File: src/rtl/csr_access_ctrl_if.sv
// CSR access controller bus bundle: WBU request/response, trap request,
// CSR file read/write ports and the IFU redirect channel.
// master = surrounding pipeline / CSR file side, slave = csr_access_ctrl.
interface csr_access_ctrl_if;
    localparam int unsigned ADDR_W = 12;
    localparam int unsigned DATA_W = 32;
    localparam int unsigned OP_W   = 2;

    // WBU CSR instruction channel
    logic              wb_valid;
    logic              wb_ready;
    logic [ADDR_W-1:0] wb_addr;
    logic [OP_W-1:0]   wb_op;
    logic [DATA_W-1:0] wb_src;
    logic              wb_done;
    logic [DATA_W-1:0] wb_rd_data;

    // trap unit channel
    logic              trap_valid;
    logic              trap_ready;
    logic              trap_kind;
    logic [DATA_W-1:0] trap_pc;

    // CSR file ports
    logic [ADDR_W-1:0] csr_raddr;
    logic [DATA_W-1:0] csr_rdata;
    logic [ADDR_W-1:0] csr_waddr;
    logic [DATA_W-1:0] csr_wdata;
    logic              csr_wen;

    // IFU redirect channel
    logic              redirect_valid;
    logic [DATA_W-1:0] redirect_pc;
    logic              redirect_ready;

    modport master (
        output wb_valid, wb_addr, wb_op, wb_src,
        output trap_valid, trap_kind, trap_pc,
        output csr_rdata, redirect_ready,
        input  wb_ready, wb_done, wb_rd_data, trap_ready,
        input  csr_raddr, csr_waddr, csr_wdata, csr_wen,
        input  redirect_valid, redirect_pc
    );

    modport slave (
        input  wb_valid, wb_addr, wb_op, wb_src,
        input  trap_valid, trap_kind, trap_pc,
        input  csr_rdata, redirect_ready,
        output wb_ready, wb_done, wb_rd_data, trap_ready,
        output csr_raddr, csr_waddr, csr_wdata, csr_wen,
        output redirect_valid, redirect_pc
    );
endinterface

File: src/rtl/csr_access_ctrl.sv
// csr_access_ctrl: sequences all machine-mode CSR file accesses, arbitrating
// between WBU read-modify-write instructions and trap-unit ecall/mret
// requests, and issues the PC redirect after a trap or return.
// Optional build macro: CSR_MSTATUS_UPDATE_EN adds the mstatus
// MIE/MPIE/MPP update (MS_RD/MS_WR) to the ecall and mret sequences.
module csr_access_ctrl #(
    parameter bit          TRAP_PRIO   = 1'b1,
    parameter logic [31:0] CAUSE_ECALL = 32'h0000000b
) (
    input  logic                clk,
    input  logic                rst,
    csr_access_ctrl_if.slave    bus,
    output logic                busy
);
    localparam int unsigned ADDR_W = 12;
    localparam int unsigned DATA_W = 32;
    localparam int unsigned OP_W   = 2;

    localparam logic [OP_W-1:0] OP_RO = 2'b00;
    localparam logic [OP_W-1:0] OP_RW = 2'b01;
    localparam logic [OP_W-1:0] OP_RS = 2'b10;
    localparam logic [OP_W-1:0] OP_RC = 2'b11;

    localparam logic [ADDR_W-1:0] ADDR_MSTATUS   = 12'h300;
    localparam logic [ADDR_W-1:0] ADDR_MTVEC     = 12'h305;
    localparam logic [ADDR_W-1:0] ADDR_MEPC      = 12'h341;
    localparam logic [ADDR_W-1:0] ADDR_MCAUSE    = 12'h342;
    localparam logic [ADDR_W-1:0] ADDR_MVENDORID = 12'hF11;
    localparam logic [ADDR_W-1:0] ADDR_MARCHID   = 12'hF12;

    localparam logic [DATA_W-1:0] VEC_MASK = 32'hFFFF_FFFC;

    typedef enum logic [3:0] {
        IDLE,
        RD,
        WR,
        TR_EPC,
        TR_CAUSE,
        TR_VEC,
        REDIR,
        MS_RD,
        MS_WR
    } state_t;

    state_t            state;

    // saved request
    logic [ADDR_W-1:0] s_addr;
    logic [OP_W-1:0]   s_op;
    logic [DATA_W-1:0] s_src;
    logic              s_kind;

    // registered outputs
    logic [ADDR_W-1:0] csr_raddr_q;
    logic [ADDR_W-1:0] csr_waddr_q;
    logic [DATA_W-1:0] csr_wdata_q;
    logic              csr_wen_q;
    logic              wb_done_q;
    logic [DATA_W-1:0] wb_rd_data_q;
    logic              redirect_valid_q;
    logic [DATA_W-1:0] redirect_pc_q;

    logic              idle_c;
    logic              wb_acc_c;
    logic              tr_acc_c;
    logic [DATA_W-1:0] rmw_c;
    logic              rmw_wen_c;

    // Ready is only offered in IDLE; the priority rule keeps the two
    // handshakes mutually exclusive.
    assign idle_c         = rst && (state == IDLE);
    assign bus.wb_ready   = idle_c && !(TRAP_PRIO && bus.trap_valid);
    assign bus.trap_ready = idle_c && !(!TRAP_PRIO && bus.wb_valid);
    assign wb_acc_c       = bus.wb_valid && bus.wb_ready;
    assign tr_acc_c       = bus.trap_valid && bus.trap_ready;

    assign bus.csr_raddr      = csr_raddr_q;
    assign bus.csr_waddr      = csr_waddr_q;
    assign bus.csr_wdata      = csr_wdata_q;
    assign bus.csr_wen        = csr_wen_q;
    assign bus.wb_done        = wb_done_q;
    assign bus.wb_rd_data     = wb_rd_data_q;
    assign bus.redirect_valid = redirect_valid_q;
    assign bus.redirect_pc    = redirect_pc_q;

    // New CSR value and write qualification for the WBU read-modify-write.
    always_comb begin
        rmw_c     = bus.csr_rdata;
        rmw_wen_c = 1'b1;
        case (s_op)
            OP_RW:   rmw_c = s_src;
            OP_RS:   rmw_c = bus.csr_rdata | s_src;
            OP_RC:   rmw_c = bus.csr_rdata & ~s_src;
            default: rmw_c = bus.csr_rdata;
        endcase
        if (s_op == OP_RO)
            rmw_wen_c = 1'b0;
        if (s_op[1] && (s_src == '0))
            rmw_wen_c = 1'b0;
        if ((s_addr == ADDR_MVENDORID) || (s_addr == ADDR_MARCHID))
            rmw_wen_c = 1'b0;
    end

`ifdef CSR_MSTATUS_UPDATE_EN
    logic [DATA_W-1:0] ms_new_c;

    // mstatus interrupt-stack update: ecall pushes MIE, mret pops it.
    always_comb begin
        ms_new_c        = bus.csr_rdata;
        ms_new_c[12:11] = 2'b11;
        if (!s_kind) begin
            ms_new_c[7] = bus.csr_rdata[3];
            ms_new_c[3] = 1'b0;
        end else begin
            ms_new_c[3] = bus.csr_rdata[7];
            ms_new_c[7] = 1'b1;
        end
    end
`endif

    // Sequencer: state plus outputs registered for the state being entered.
    always_ff @(posedge clk or negedge rst) begin
        if (!rst) begin
            state            <= IDLE;
            busy             <= 1'b0;
            s_addr           <= '0;
            s_op             <= '0;
            s_src            <= '0;
            s_kind           <= 1'b0;
            csr_raddr_q      <= '0;
            csr_waddr_q      <= '0;
            csr_wdata_q      <= '0;
            csr_wen_q        <= 1'b0;
            wb_done_q        <= 1'b0;
            wb_rd_data_q     <= '0;
            redirect_valid_q <= 1'b0;
            redirect_pc_q    <= '0;
        end else begin
            csr_raddr_q  <= '0;
            csr_waddr_q  <= '0;
            csr_wdata_q  <= '0;
            csr_wen_q    <= 1'b0;
            wb_done_q    <= 1'b0;
            wb_rd_data_q <= '0;
            case (state)
                IDLE: begin
                    if (wb_acc_c) begin
                        s_addr      <= bus.wb_addr;
                        s_op        <= bus.wb_op;
                        s_src       <= bus.wb_src;
                        csr_raddr_q <= bus.wb_addr;
                        busy        <= 1'b1;
                        state       <= RD;
                    end else if (tr_acc_c) begin
                        s_kind <= bus.trap_kind;
                        busy   <= 1'b1;
                        if (!bus.trap_kind) begin
                            csr_wen_q   <= 1'b1;
                            csr_waddr_q <= ADDR_MEPC;
                            csr_wdata_q <= bus.trap_pc;
                            state       <= TR_EPC;
                        end else begin
`ifdef CSR_MSTATUS_UPDATE_EN
                            csr_raddr_q <= ADDR_MSTATUS;
                            state       <= MS_RD;
`else
                            csr_raddr_q <= ADDR_MEPC;
                            state       <= TR_VEC;
`endif
                        end
                    end
                end
                RD: begin
                    wb_rd_data_q <= bus.csr_rdata;
                    wb_done_q    <= 1'b1;
                    csr_waddr_q  <= s_addr;
                    csr_wdata_q  <= rmw_c;
                    csr_wen_q    <= rmw_wen_c;
                    state        <= WR;
                end
                WR: begin
                    busy  <= 1'b0;
                    state <= IDLE;
                end
                TR_EPC: begin
                    csr_wen_q   <= 1'b1;
                    csr_waddr_q <= ADDR_MCAUSE;
                    csr_wdata_q <= CAUSE_ECALL;
                    state       <= TR_CAUSE;
                end
                TR_CAUSE: begin
`ifdef CSR_MSTATUS_UPDATE_EN
                    csr_raddr_q <= ADDR_MSTATUS;
                    state       <= MS_RD;
`else
                    csr_raddr_q <= ADDR_MTVEC;
                    state       <= TR_VEC;
`endif
                end
`ifdef CSR_MSTATUS_UPDATE_EN
                MS_RD: begin
                    csr_wen_q   <= 1'b1;
                    csr_waddr_q <= ADDR_MSTATUS;
                    csr_wdata_q <= ms_new_c;
                    state       <= MS_WR;
                end
                MS_WR: begin
                    csr_raddr_q <= s_kind ? ADDR_MEPC : ADDR_MTVEC;
                    state       <= TR_VEC;
                end
`endif
                TR_VEC: begin
                    redirect_valid_q <= 1'b1;
                    redirect_pc_q    <= s_kind ? bus.csr_rdata
                                               : (bus.csr_rdata & VEC_MASK);
                    state            <= REDIR;
                end
                REDIR: begin
                    if (bus.redirect_ready) begin
                        redirect_valid_q <= 1'b0;
                        redirect_pc_q    <= '0;
                        busy             <= 1'b0;
                        state            <= IDLE;
                    end
                end
                default: begin
                    busy  <= 1'b0;
                    state <= IDLE;
                end
            endcase
        end
    end
endmodule

File: src/flat_wrapper.sv
// flat-port wrapper written by rule: the top's interface ports become plain ports
module csr_access_ctrl_flat 
#(
    parameter bit          TRAP_PRIO   = 1'b1,
    parameter logic [31:0] CAUSE_ECALL = 32'h0000000b
)
  (clk, rst, busy, bus_wb_valid, bus_wb_addr, bus_wb_op, bus_wb_src, bus_trap_valid, bus_trap_kind, bus_trap_pc, bus_csr_rdata, bus_redirect_ready, bus_wb_ready, bus_wb_done, bus_wb_rd_data, bus_trap_ready, bus_csr_raddr, bus_csr_waddr, bus_csr_wdata, bus_csr_wen, bus_redirect_valid, bus_redirect_pc);
  csr_access_ctrl_if bus_i ();
  input  logic clk;
  input  logic rst;
  output logic busy;
  input wire logic [$bits(bus_i.wb_valid)-1:0] bus_wb_valid;
  input wire logic [$bits(bus_i.wb_addr)-1:0] bus_wb_addr;
  input wire logic [$bits(bus_i.wb_op)-1:0] bus_wb_op;
  input wire logic [$bits(bus_i.wb_src)-1:0] bus_wb_src;
  input wire logic [$bits(bus_i.trap_valid)-1:0] bus_trap_valid;
  input wire logic [$bits(bus_i.trap_kind)-1:0] bus_trap_kind;
  input wire logic [$bits(bus_i.trap_pc)-1:0] bus_trap_pc;
  input wire logic [$bits(bus_i.csr_rdata)-1:0] bus_csr_rdata;
  input wire logic [$bits(bus_i.redirect_ready)-1:0] bus_redirect_ready;
  output wire logic [$bits(bus_i.wb_ready)-1:0] bus_wb_ready;
  output wire logic [$bits(bus_i.wb_done)-1:0] bus_wb_done;
  output wire logic [$bits(bus_i.wb_rd_data)-1:0] bus_wb_rd_data;
  output wire logic [$bits(bus_i.trap_ready)-1:0] bus_trap_ready;
  output wire logic [$bits(bus_i.csr_raddr)-1:0] bus_csr_raddr;
  output wire logic [$bits(bus_i.csr_waddr)-1:0] bus_csr_waddr;
  output wire logic [$bits(bus_i.csr_wdata)-1:0] bus_csr_wdata;
  output wire logic [$bits(bus_i.csr_wen)-1:0] bus_csr_wen;
  output wire logic [$bits(bus_i.redirect_valid)-1:0] bus_redirect_valid;
  output wire logic [$bits(bus_i.redirect_pc)-1:0] bus_redirect_pc;
  assign bus_i.wb_valid = bus_wb_valid;
  assign bus_i.wb_addr = bus_wb_addr;
  assign bus_i.wb_op = bus_wb_op;
  assign bus_i.wb_src = bus_wb_src;
  assign bus_i.trap_valid = bus_trap_valid;
  assign bus_i.trap_kind = bus_trap_kind;
  assign bus_i.trap_pc = bus_trap_pc;
  assign bus_i.csr_rdata = bus_csr_rdata;
  assign bus_i.redirect_ready = bus_redirect_ready;
  assign bus_wb_ready = bus_i.wb_ready;
  assign bus_wb_done = bus_i.wb_done;
  assign bus_wb_rd_data = bus_i.wb_rd_data;
  assign bus_trap_ready = bus_i.trap_ready;
  assign bus_csr_raddr = bus_i.csr_raddr;
  assign bus_csr_waddr = bus_i.csr_waddr;
  assign bus_csr_wdata = bus_i.csr_wdata;
  assign bus_csr_wen = bus_i.csr_wen;
  assign bus_redirect_valid = bus_i.redirect_valid;
  assign bus_redirect_pc = bus_i.redirect_pc;
  csr_access_ctrl #(.TRAP_PRIO(TRAP_PRIO), .CAUSE_ECALL(CAUSE_ECALL)) u_core (.clk(clk), .rst(rst), .bus(bus_i), .busy(busy));
endmodule
File: config.mk
export PLATFORM = ihp-sg13g2
export DESIGN_NAME = csr_access_ctrl_flat
export DESIGN_NICKNAME = d
export VERILOG_FILES = /design/src/rtl/csr_access_ctrl_if.sv /design/src/rtl/csr_access_ctrl.sv /design/src/flat_wrapper.sv
export SDC_FILE = /design/constraint.sdc
export NUM_CORES = 1
export LEC_CHECK = 0
export ABC_AREA = 1
export BUFFER_PORTS_ARGS = -buffer_cell sg13g2_buf_2
export CORE_MARGIN = 22
export CORE_UTILIZATION = 29
export CTS_BUF_LIST = sg13g2_buf_8
export DETAILED_ROUTE_END_ITERATION = 6
export SETUP_SLACK_MARGIN = 0.1
export SLEW_MARGIN = 20
export SYNTH_ARGS = -nofsm -noshare
export SYNTH_HDL_FRONTEND = slang
export SYNTH_SLANG_ARGS = --single-unit
File: constraint.sdc
create_clock -name clk -period 1.1 [get_ports clk]
set_input_delay 0.055 -clock clk [delete_from_list [all_inputs] [get_ports clk]]
set_output_delay 0.055 -clock clk [all_outputs]
set_load 0.02 [all_outputs]
# ---- Yosys cells after proc, flatten, opt, wreduce, memory -nomap -nowiden
# Cells that the tools add are included.
# W data, S select, Z words.
dict set report word_totals {
  ff_bits 175
  inputBits 116
  output_inout_bits 126
}
dict set report classes {
  n_eq_ne 12
  n_mux 35
  n_bitwise 5
  reduce_logical 17
}
# op count
set op_table {}
lappend op_table {{$pmux W32 S3} 2}
lappend op_table {{$mux W32} 5}
lappend op_table {{$pmux W32 S2} 1}
lappend op_table {{$mux W12} 4}
lappend op_table {{$pmux W12 S3} 1}
lappend op_table {{$and A32 B32 Y32} 1}
lappend op_table {{$logic_not A32 Y1} 1}
lappend op_table {{$not A32 Y32} 1}
lappend op_table {{$or A32 B32 Y32} 1}
lappend op_table {{$eq A12 B12 Y1 const B} 2}
lappend op_table {{$pmux W12 S2} 1}
lappend op_table {{$pmux W4 S6} 1}
lappend op_table {{$mux W10} 2}
lappend op_table {{$eq A4 B3 Y1 const B} 3}
lappend op_table {{$mux W4} 3}
lappend op_table {{$mux W1} 10}
lappend op_table {{$pmux W1 S3} 2}
lappend op_table {{$reduce_and A2 Y1} 3}
lappend op_table {{$reduce_and A3 Y1} 2}
lappend op_table {{$logic_and A1 B1 Y1} 5}
lappend op_table {{$eq A2 B2 Y1 const B} 2}
lappend op_table {{$eq A4 B1 Y1 const B} 1}
lappend op_table {{$eq A4 B2 Y1 const B} 1}
lappend op_table {{$logic_not A4 Y1} 1}
lappend op_table {{other kinds (12)} 13}

# ---- Logic depth before layout (Yosys ltp)
# Gate-level depths: netlist (run 1).
dict set report depth {
  word_depth 6
  depth_mapped 9
  ltp_nobuf 8
}

# ---- Worst setup path before layout (run 1)
# No wires, ideal clock.
dict set report synth_timing {
  kind {flip-flop to flip-flop}
  start {register u_core.state[2]}
  end {register u_core.s_addr[10]}
  setup_ps 119
  t_arrival_ps 858
  setup_slack_ps 123
  stages_incl_launch_ff 7
  path_buffers 3
  path_cell_list {dfrbpq_1 nor3_2 nand4_1 buf_1 buf_4 buf_4 a21o_1}
}
dict set report synth_between {
  elab_chain_cells 5
}
# element line
set synth_lines {}
lappend synth_lines {{start: declaration} csr_access_ctrl.sv:45} ;# state_t state;
lappend synth_lines {{start signal: assignment} csr_access_ctrl.sv:124} ;# state <= IDLE;
lappend synth_lines {{start signal: assignment} csr_access_ctrl.sv:153} ;# state <= RD;
lappend synth_lines {{start signal: assignment} csr_access_ctrl.sv:161} ;# state <= TR_EPC;
lappend synth_lines {{$logic_not A4 Y1 *} {csr_access_ctrl.sv:71, csr_access_ctrl.sv:145}}
lappend synth_lines {{$logic_and A1 B1 Y1} csr_access_ctrl.sv:71} ;# assign idle_c = rst && (state == IDLE);
lappend synth_lines {{$logic_and A1 B1 Y1} csr_access_ctrl.sv:72} ;# assign bus.wb_ready = idle_c && !(TRAP_PRIO && bus.trap_valid);
lappend synth_lines {{$logic_and A1 B1 Y1} csr_access_ctrl.sv:74} ;# assign wb_acc_c = bus.wb_valid && bus.wb_ready;
lappend synth_lines {{$reduce_and A2 Y1 (no line) *} n/a}
lappend synth_lines {{end signal: assignment} csr_access_ctrl.sv:148} ;# s_addr <= bus.wb_addr;
lappend synth_lines {{end: declaration} csr_access_ctrl.sv:48} ;# logic [ADDR_W-1:0] s_addr;
# Every way passes the cells marked *; elsewhere a longest branch is shown, timed or not.
# A chain may end at the register's enable or synchronous reset.

# ---- Final worst setup path (run 1)
dict set report layout_timing {
  start {register u_core.state[2]}
  end {register u_core.redirect_pc_q[8], in the netlist u_core.bus.redirect_pc[8]}
}
dict set report layout_between {
  elab_chain_cells 3
  elab_cells_between_ends 6
  classes_between {eq/ne (3); mux (1); reduce/logical (2)}
}
# element line
set layout_lines {}
lappend layout_lines {{$eq A4 B3 Y1} csr_access_ctrl.sv:145} ;# case (state)
lappend layout_lines {{$ne A2 B2 Y1 (no line) / $reduce_bool A2 Y1 (equally long branches)} n/a}
lappend layout_lines {{$reduce_and A2 Y1 (no line)} n/a}
lappend layout_lines {{end signal: assignment} csr_access_ctrl.sv:214} ;# redirect_pc_q <= s_kind ? bus.csr_rdata
lappend layout_lines {{end: declaration} csr_access_ctrl.sv:61} ;# logic [DATA_W-1:0] redirect_pc_q;
# Parallel ways exist; a longest one is shown, timed or not.

==> results of run 1 <==
[where the power goes]
part | switching [mW] | total, mW | internal, mW
registers | 0.685 | 12.5 | 11.8
logic | 4.49 | 8.36 | 3.87
clock network | 1.97 | 5.27 | 3.30
[state kept, by name, indices dropped and copies added (netlist names)]
| name | flops |
|---|---|
| u_core.bus.wb_rd_data | 32 |
| u_core.bus.csr_waddr | 12 |
| u_core.bus.redirect_valid | 1 |
| u_core.s_src | 32 |
| u_core.s_addr | 12 |
| u_core.bus.csr_raddr | 12 |
| u_core.s_op | 2 |
| u_core.bus.csr_wen | 1 |
| u_core.bus.csr_wdata | 32 |
| u_core.s_kind | 1 |
| u_core.bus.redirect_pc | 32 |
| u_core.busy | 1 |
| u_core.state | 3 |
| u_core.bus.wb_done | 1 |
[per-layer routing]
metal / GRT usage / share of wire
Metal2: 0.197 / 0.54
Metal3: 0.118 / 0.42
Metal5: 0 / 0
Metal4: 0.00325 / 0.034
[worst min-delay path, cell delays in order]
cell and delay (ps):
buf_2 70, nor2_1 50, inv_1 80, nand2_1 60
[final cells by class]
| type | instances | share of cell area |
|---|---|---|
| Clock inverter | 14 | 0.00360 |
| Multi-Input combinational cell | 433 | 0.189 |
| Sequential cell | 174 | 0.403 |
| Timing Repair Buffer | 499 | 0.313 |
| Clock buffer | 49 | 0.0547 |
| Inverter | 123 | 0.0355 |
[cell usage after synthesis (all sizes together)]
| library cell | n |
|---|---|
| nor2b | 13 |
| mux2 | 1 |
| a21o | 8 |
| nand4 | 9 |
| nor3 | 4 |
| a21oi | 44 |
| o21ai | 107 |
| inv | 123 |
| buf | 37 |
| and2 | 2 |
| nor2 | 84 |
| dfrbpq | 174 |
| nand2 | 123 |
| xnor2 | 1 |
| nand3 | 37 |
[final timing paths]
kind	slack, ps	to
min in group asynchronous	240	u_core.s_src[11]
worst max register to register	-4	u_core.bus.redirect_pc[8]
worst max-delay path	-4	u_core.bus.redirect_pc[8]
worst min register to register	280	u_core.bus.csr_waddr[4]
worst min-delay path	50	u_core.state[2]
max in group asynchronous	430	u_core.bus.csr_raddr[9]
[per-stage QoR]
stage	instance area, um^2	power, mW	TNS, ps	setup WS, ps	hold slack [ps]
3_5_place_dp	16300	19.2	-0.941	-0.941	224
3_3_place_gp	16300	19.1	0	25.8	221
2_1_floorplan	13200	15.9	0	123	145
5_1_grt	21100	27.4	-2830	-88.3	25.4
4_1_cts	20100	25.2	0	25.1	7.77
6_report	21100	26.1	-3.79	-3.79	51.8
[kinds of logic after synthesis]
group | after synthesis
xor gates and xnor gates | 1
and+or+nand+nor | 272
AOI/OAI and AO/OA | 159
muxes | 1
buffers and inverters | 160
DFF | 174
[repair_timing]
action / 4_1_cts / 5_1_grt
hold buffers: 110 / 1
pin swaps: 13 / 20
hold endpoints to repair: 154 / 1
setup buffers: 11 / 16
gates resized for setup: 109 / 106
setup endpoints to repair: 141 / 155
==> flow_summary.ini, run 1 <==
[worst_setup_path]
r2r-start = u_core.state[2]
critPathCaptureType = flip-flop
start_kind = flip-flop
startpoint = u_core.state[2]
crit_slowest_cell = dfrbpq_2
required_ps = 1270
r2r.worst_path.cells = 9
timing.critical_path.fanout_max = 8
path_class = flip-flop to flip-flop
max_stage_delay_ps = 190
path_buf_inv = 5
crit_family = buffers and inverters
crit_top_cell = buf_8
cp.arrival_ps = 1280
cp_cell_sequence = buf_2 > buf_8 > inv_1 > nor3_2 > a21oi_2 > buf_8 > buf_8 > nand2_2 > o21ai_1
worstSetupPathDepth = 9

[clocking]
cts_tree = built
cts_sinks = 174
clockBufferDepth = 3
clk_pin_slew_worst_paths_ps = 30
clk_latency_ps = 300
numCtsBuffers = 49
h-tree-depth = 5
cts-root-buf = buf_8

[sta]
setup_slack_ps = -3.79
drv_fanout = 1
rsz0062_at_grt = true
fmax_ghz = 0.906
skew_ps = 6.61
maxSlewViolCount = 0
worst_pin_slew_ps = 247
hold_viol_final = 0
slew_headroom = 0.901
setup_violations = 1
fin_crit_ps = 1100
finalCritPeriodShare = 1.00

[logic_synthesis]
netlist_top_cells_area = dfrbpq_1 (64%), o21ai_1 (7.3%), nand2_1 (6.6%)
synth_area_um2 = 13200
synth_compound_area_frac = 0.112
seq_area_frac_synth = 0.644
synthesis.nets = 883
yosysWarnings = 1
synth_comb_area_leader = simple AND/OR/NAND/NOR gates
avgSynthCellArea_um2 = 17.3
yosys.area_share.simple = 0.161
synth.distinct_cells = 24
yosysTopAreaCellShare = 0.644
synth_top_cell_by_area = dfrbpq_1
yosys_register_bits = 174
synth_cells = 767
synth_mux_area_frac = 0.00137
synth_xor_xnor_area_share = 0.00110

[final_layout]
drive_gt1_frac = 0.377
seqCellArea_um2 = 8530
nFillCells = 2568
finish.cell_count_without_fillers = 1292
diodes = 0
finalCoreUtilization = 0.468
final_common_cell = buf_2
final_cell_mix = buf_2 (265), dfrbpq_1 (170), inv_1 (128)
area_growth_syn_to_layout_pct = 59.7
multi_input_area_um2 = 4000
nNetsFinal = 1396

[detailed_routing]
viasPerCell = 5.39
dr_wl_metal4_mm = 1.36
drt_iter0_drc = 294
antenna_left = 0
wl_per_cell_um = 30.6
dr_wl_metal3_mm = 16.7
wirelength_metal2_mm = 21.5
drc = 0
vias = 6967
drt-total-wl_mm = 39.6
dr.pass1.iters = 4

[global_routing]
grt_pass1_vias = 7268
grt_max_degree = 17
antenna_found_initial = 0
grt_pass1_wl_mm = 56.7
grt_usage = 0.0772
grt_overflow = 0

[floorplan]
well_tap_count = 0
rows = 56
start_util = 0.293
die_height_um = 258
die_width_um = 258
design.core.area_um2 = 45200
io_pins = 242
die_area_um2 = 66400

[hold_path]
hold_class = primary input to flip-flop
whs_path_depth = 4
min_from = bus_redirect_ready

[placed_design]
port_buffers = 241
dp.cells = 1091
dp_hpwl_mm = 29.3
gp_congestion = 0.551

[pwr]
p_leak_nw = 1710
ir_worst_vdd_v = 0.0236
power.density_nw_per_um2 = 1230

[job]
cap_violations = 0

[outcome]
violations = fanout limit, setup timing
status = finished, violations left
Power figures use the tool's default switching activity.
==> run 2: changes to the inputs <==
--- a/config.mk
+++ b/config.mk
@@ -7,11 +7,15 @@
 export LEC_CHECK = 0
 export ABC_AREA = 1
 export BUFFER_PORTS_ARGS = -buffer_cell sg13g2_buf_2
+export CELL_PAD_IN_SITES_DETAIL_PLACEMENT = 2
+export CELL_PAD_IN_SITES_GLOBAL_PLACEMENT = 2
 export CORE_MARGIN = 22
 export CORE_UTILIZATION = 29
 export CTS_BUF_LIST = sg13g2_buf_8
 export DETAILED_ROUTE_END_ITERATION = 6
+export PLACE_DENSITY_LB_ADDON = 0.1
 export SETUP_SLACK_MARGIN = 0.1
+export SKIP_CTS_REPAIR_TIMING = 1
 export SLEW_MARGIN = 20
 export SYNTH_ARGS = -nofsm -noshare
 export SYNTH_HDL_FRONTEND = slang
==> run 2 against run 1 <==
Against the previous run: the run still ends with fanout limit, setup timing unresolved; total power fell by 2.4%; cell area fell by 1.8%; clock skew barely moved; via count fell by 4.5%; cell count fell by 1.0%; highest routed layer unchanged.
==> flow_summary.ini, run 2 (synthesis gave the netlist of run 1 again) <==
[outcome]
status = finished, violations left
violations = fanout limit, setup timing

[pwr]
ir_worst_vdd_v = 0.0159
p_leak_nw = 1690
power.density_nw_per_um2 = 1230

[floorplan]
die_width_um = 258
die_area_um2 = 66400
rows = 56
start_util = 0.293
well_tap_count = 0
design.core.area_um2 = 45200
io_pins = 242
die_height_um = 258

[clocking]
clk_pin_slew_worst_paths_ps = 30
cts_tree = built
cts-root-buf = buf_8
h-tree-depth = 5
numCtsBuffers = 49
cts_sinks = 174
clk_latency_ps = 310
clockBufferDepth = 3

[sta]
finalCritPeriodShare = 1.03
slew_headroom = 0.895
fin_crit_ps = 1130
worst_pin_slew_ps = 264
skew_ps = 6.59
fmax_ghz = 0.887
setup_violations = 11
setup_slack_ps = -27.5
rsz0062_at_grt = true
drv_fanout = 1
maxSlewViolCount = 0
holdWs_ps = 29.2
hold_viol_final = 0

[final_layout]
seqCellArea_um2 = 8530
finish.cell_count_without_fillers = 1279
final_cell_mix = buf_2 (266), dfrbpq_1 (170), inv_1 (130)
drive_gt1_frac = 0.371
diodes = 0
multi_input_area_um2 = 4000
area_growth_syn_to_layout_pct = 56.9
nNetsFinal = 1383
final_common_cell = buf_2
nFillCells = 2833

[placed_design]
dp_slack_ps = -58.9
dp.cells = 1077
gp_congestion = 0.550
dp_hpwl_mm = 31.2
port_buffers = 241

[detailed_routing]
drt_iter0_drc = 201
drc = 0
antenna_left = 0
dr_wl_metal4_um = 168
viasPerCell = 5.20
vias = 6652
wl_per_cell_um = 32.2
dr.pass1.iters = 4
drt-total-wl_mm = 41.1
dr_wl_metal3_mm = 17.9
wirelength_metal2_mm = 23.1

[worst_setup_path]
timing.critical_path.fanout_max = 7
path_class = flip-flop to flip-flop
required_ps = 1290
critPathCaptureType = flip-flop
cp.arrival_ps = 1310
start_kind = flip-flop

[global_routing]
use_metal4 = 0
grt_overflow = 0
grt_pass1_vias = 7050
grt_max_degree = 17
busiest_layer = Metal2
use_metal3 = 0.126
grt_usage = 0.0764
grt_pass1_wl_mm = 55.4
grt_use_metal2 = 0.187
antenna_found_initial = 0

[job]
cap_violations = 0

[hold_path]
hold_class = primary input to asynchronous set/reset pin
## run 2: changes by cell type in the layout (fill, tap and decap cells not counted), moves of 3 or more
| cell | previous run | this run |
|---|---|---|
| nand2_2 | 26 | 29 |
| nand2_1 | 97 | 94 |
| a21oi_1 | 29 | 25 |
| nor2_2 | 48 | 35 |
| nor2_1 | 36 | 49 |
| a21oi_2 | 15 | 19 |
| buf_8 | 79 | 72 |
| buf_1 | 62 | 51 |
| buf_16 | 26 | 21 |
| buf_4 | 5 | 12 |
## run 2: area by class of cell
class                   instances  area share
inverters                     123      0.0345
repair buffers                486       0.303
clock buffers                  49      0.0556
clock inverters                14     0.00367
flip-flops and latches        174       0.411
multi-input cells             433       0.192
## run 2: per-stage QoR
step           TNS (ps)   util  area (um^2)  power, mW
2_1_floorplan         0      -        13200       15.9
3_3_place_gp      -3.16  0.357        16100       19.1
3_5_place_dp      -2190  0.357        16100       19.3
4_1_cts           -3490  0.384        17400       24.6
5_1_grt           -7330  0.459        20800       26.8
6_report           -180  0.459        20800       25.5
## run 2: power breakdown
group | internal, mW | switching [mW] | total, mW
Combinational | 3.33 | 4.41 | 7.74
Sequential | 11.8 | 0.674 | 12.5
Clock | 3.30 | 1.96 | 5.26
Total | 18.4 | 7.04 | 25.5
## run 2: final timing paths
kind	start	end	slack [ps]	cells past startpoint
worst max-delay path	u_core.state[0]	u_core.s_addr[2]	-30	9
worst min-delay path	rst	u_core.s_kind	30	1
worst max register to register	u_core.state[0]	u_core.s_addr[2]	-30	9
worst min register to register	u_core.bus.redirect_pc[10]	u_core.bus.redirect_pc[10]	290	2
max in group asynchronous	rst	u_core.bus.redirect_pc[6]	470	4
min in group clk	bus_trap_valid	u_core.state[1]	140	6
## run 2: metal layers
metal / up-vias / part of all wire
Metal3: 16 / 0.43
Metal4: 0 / 0.0041
Metal5: - / 0
Metal1: 3591 / -
Metal2: 3045 / 0.56
## run 2: worst max-delay path, stage by stage, from the launching register on
cell	delay [ps]
dfrbpq_2	200
nor3_2	120
nand4_1	130
buf_2	140
buf_16	110
buf_16	80
buf_16	70
inv_16	30
buf_1	60
o21ai_1	50
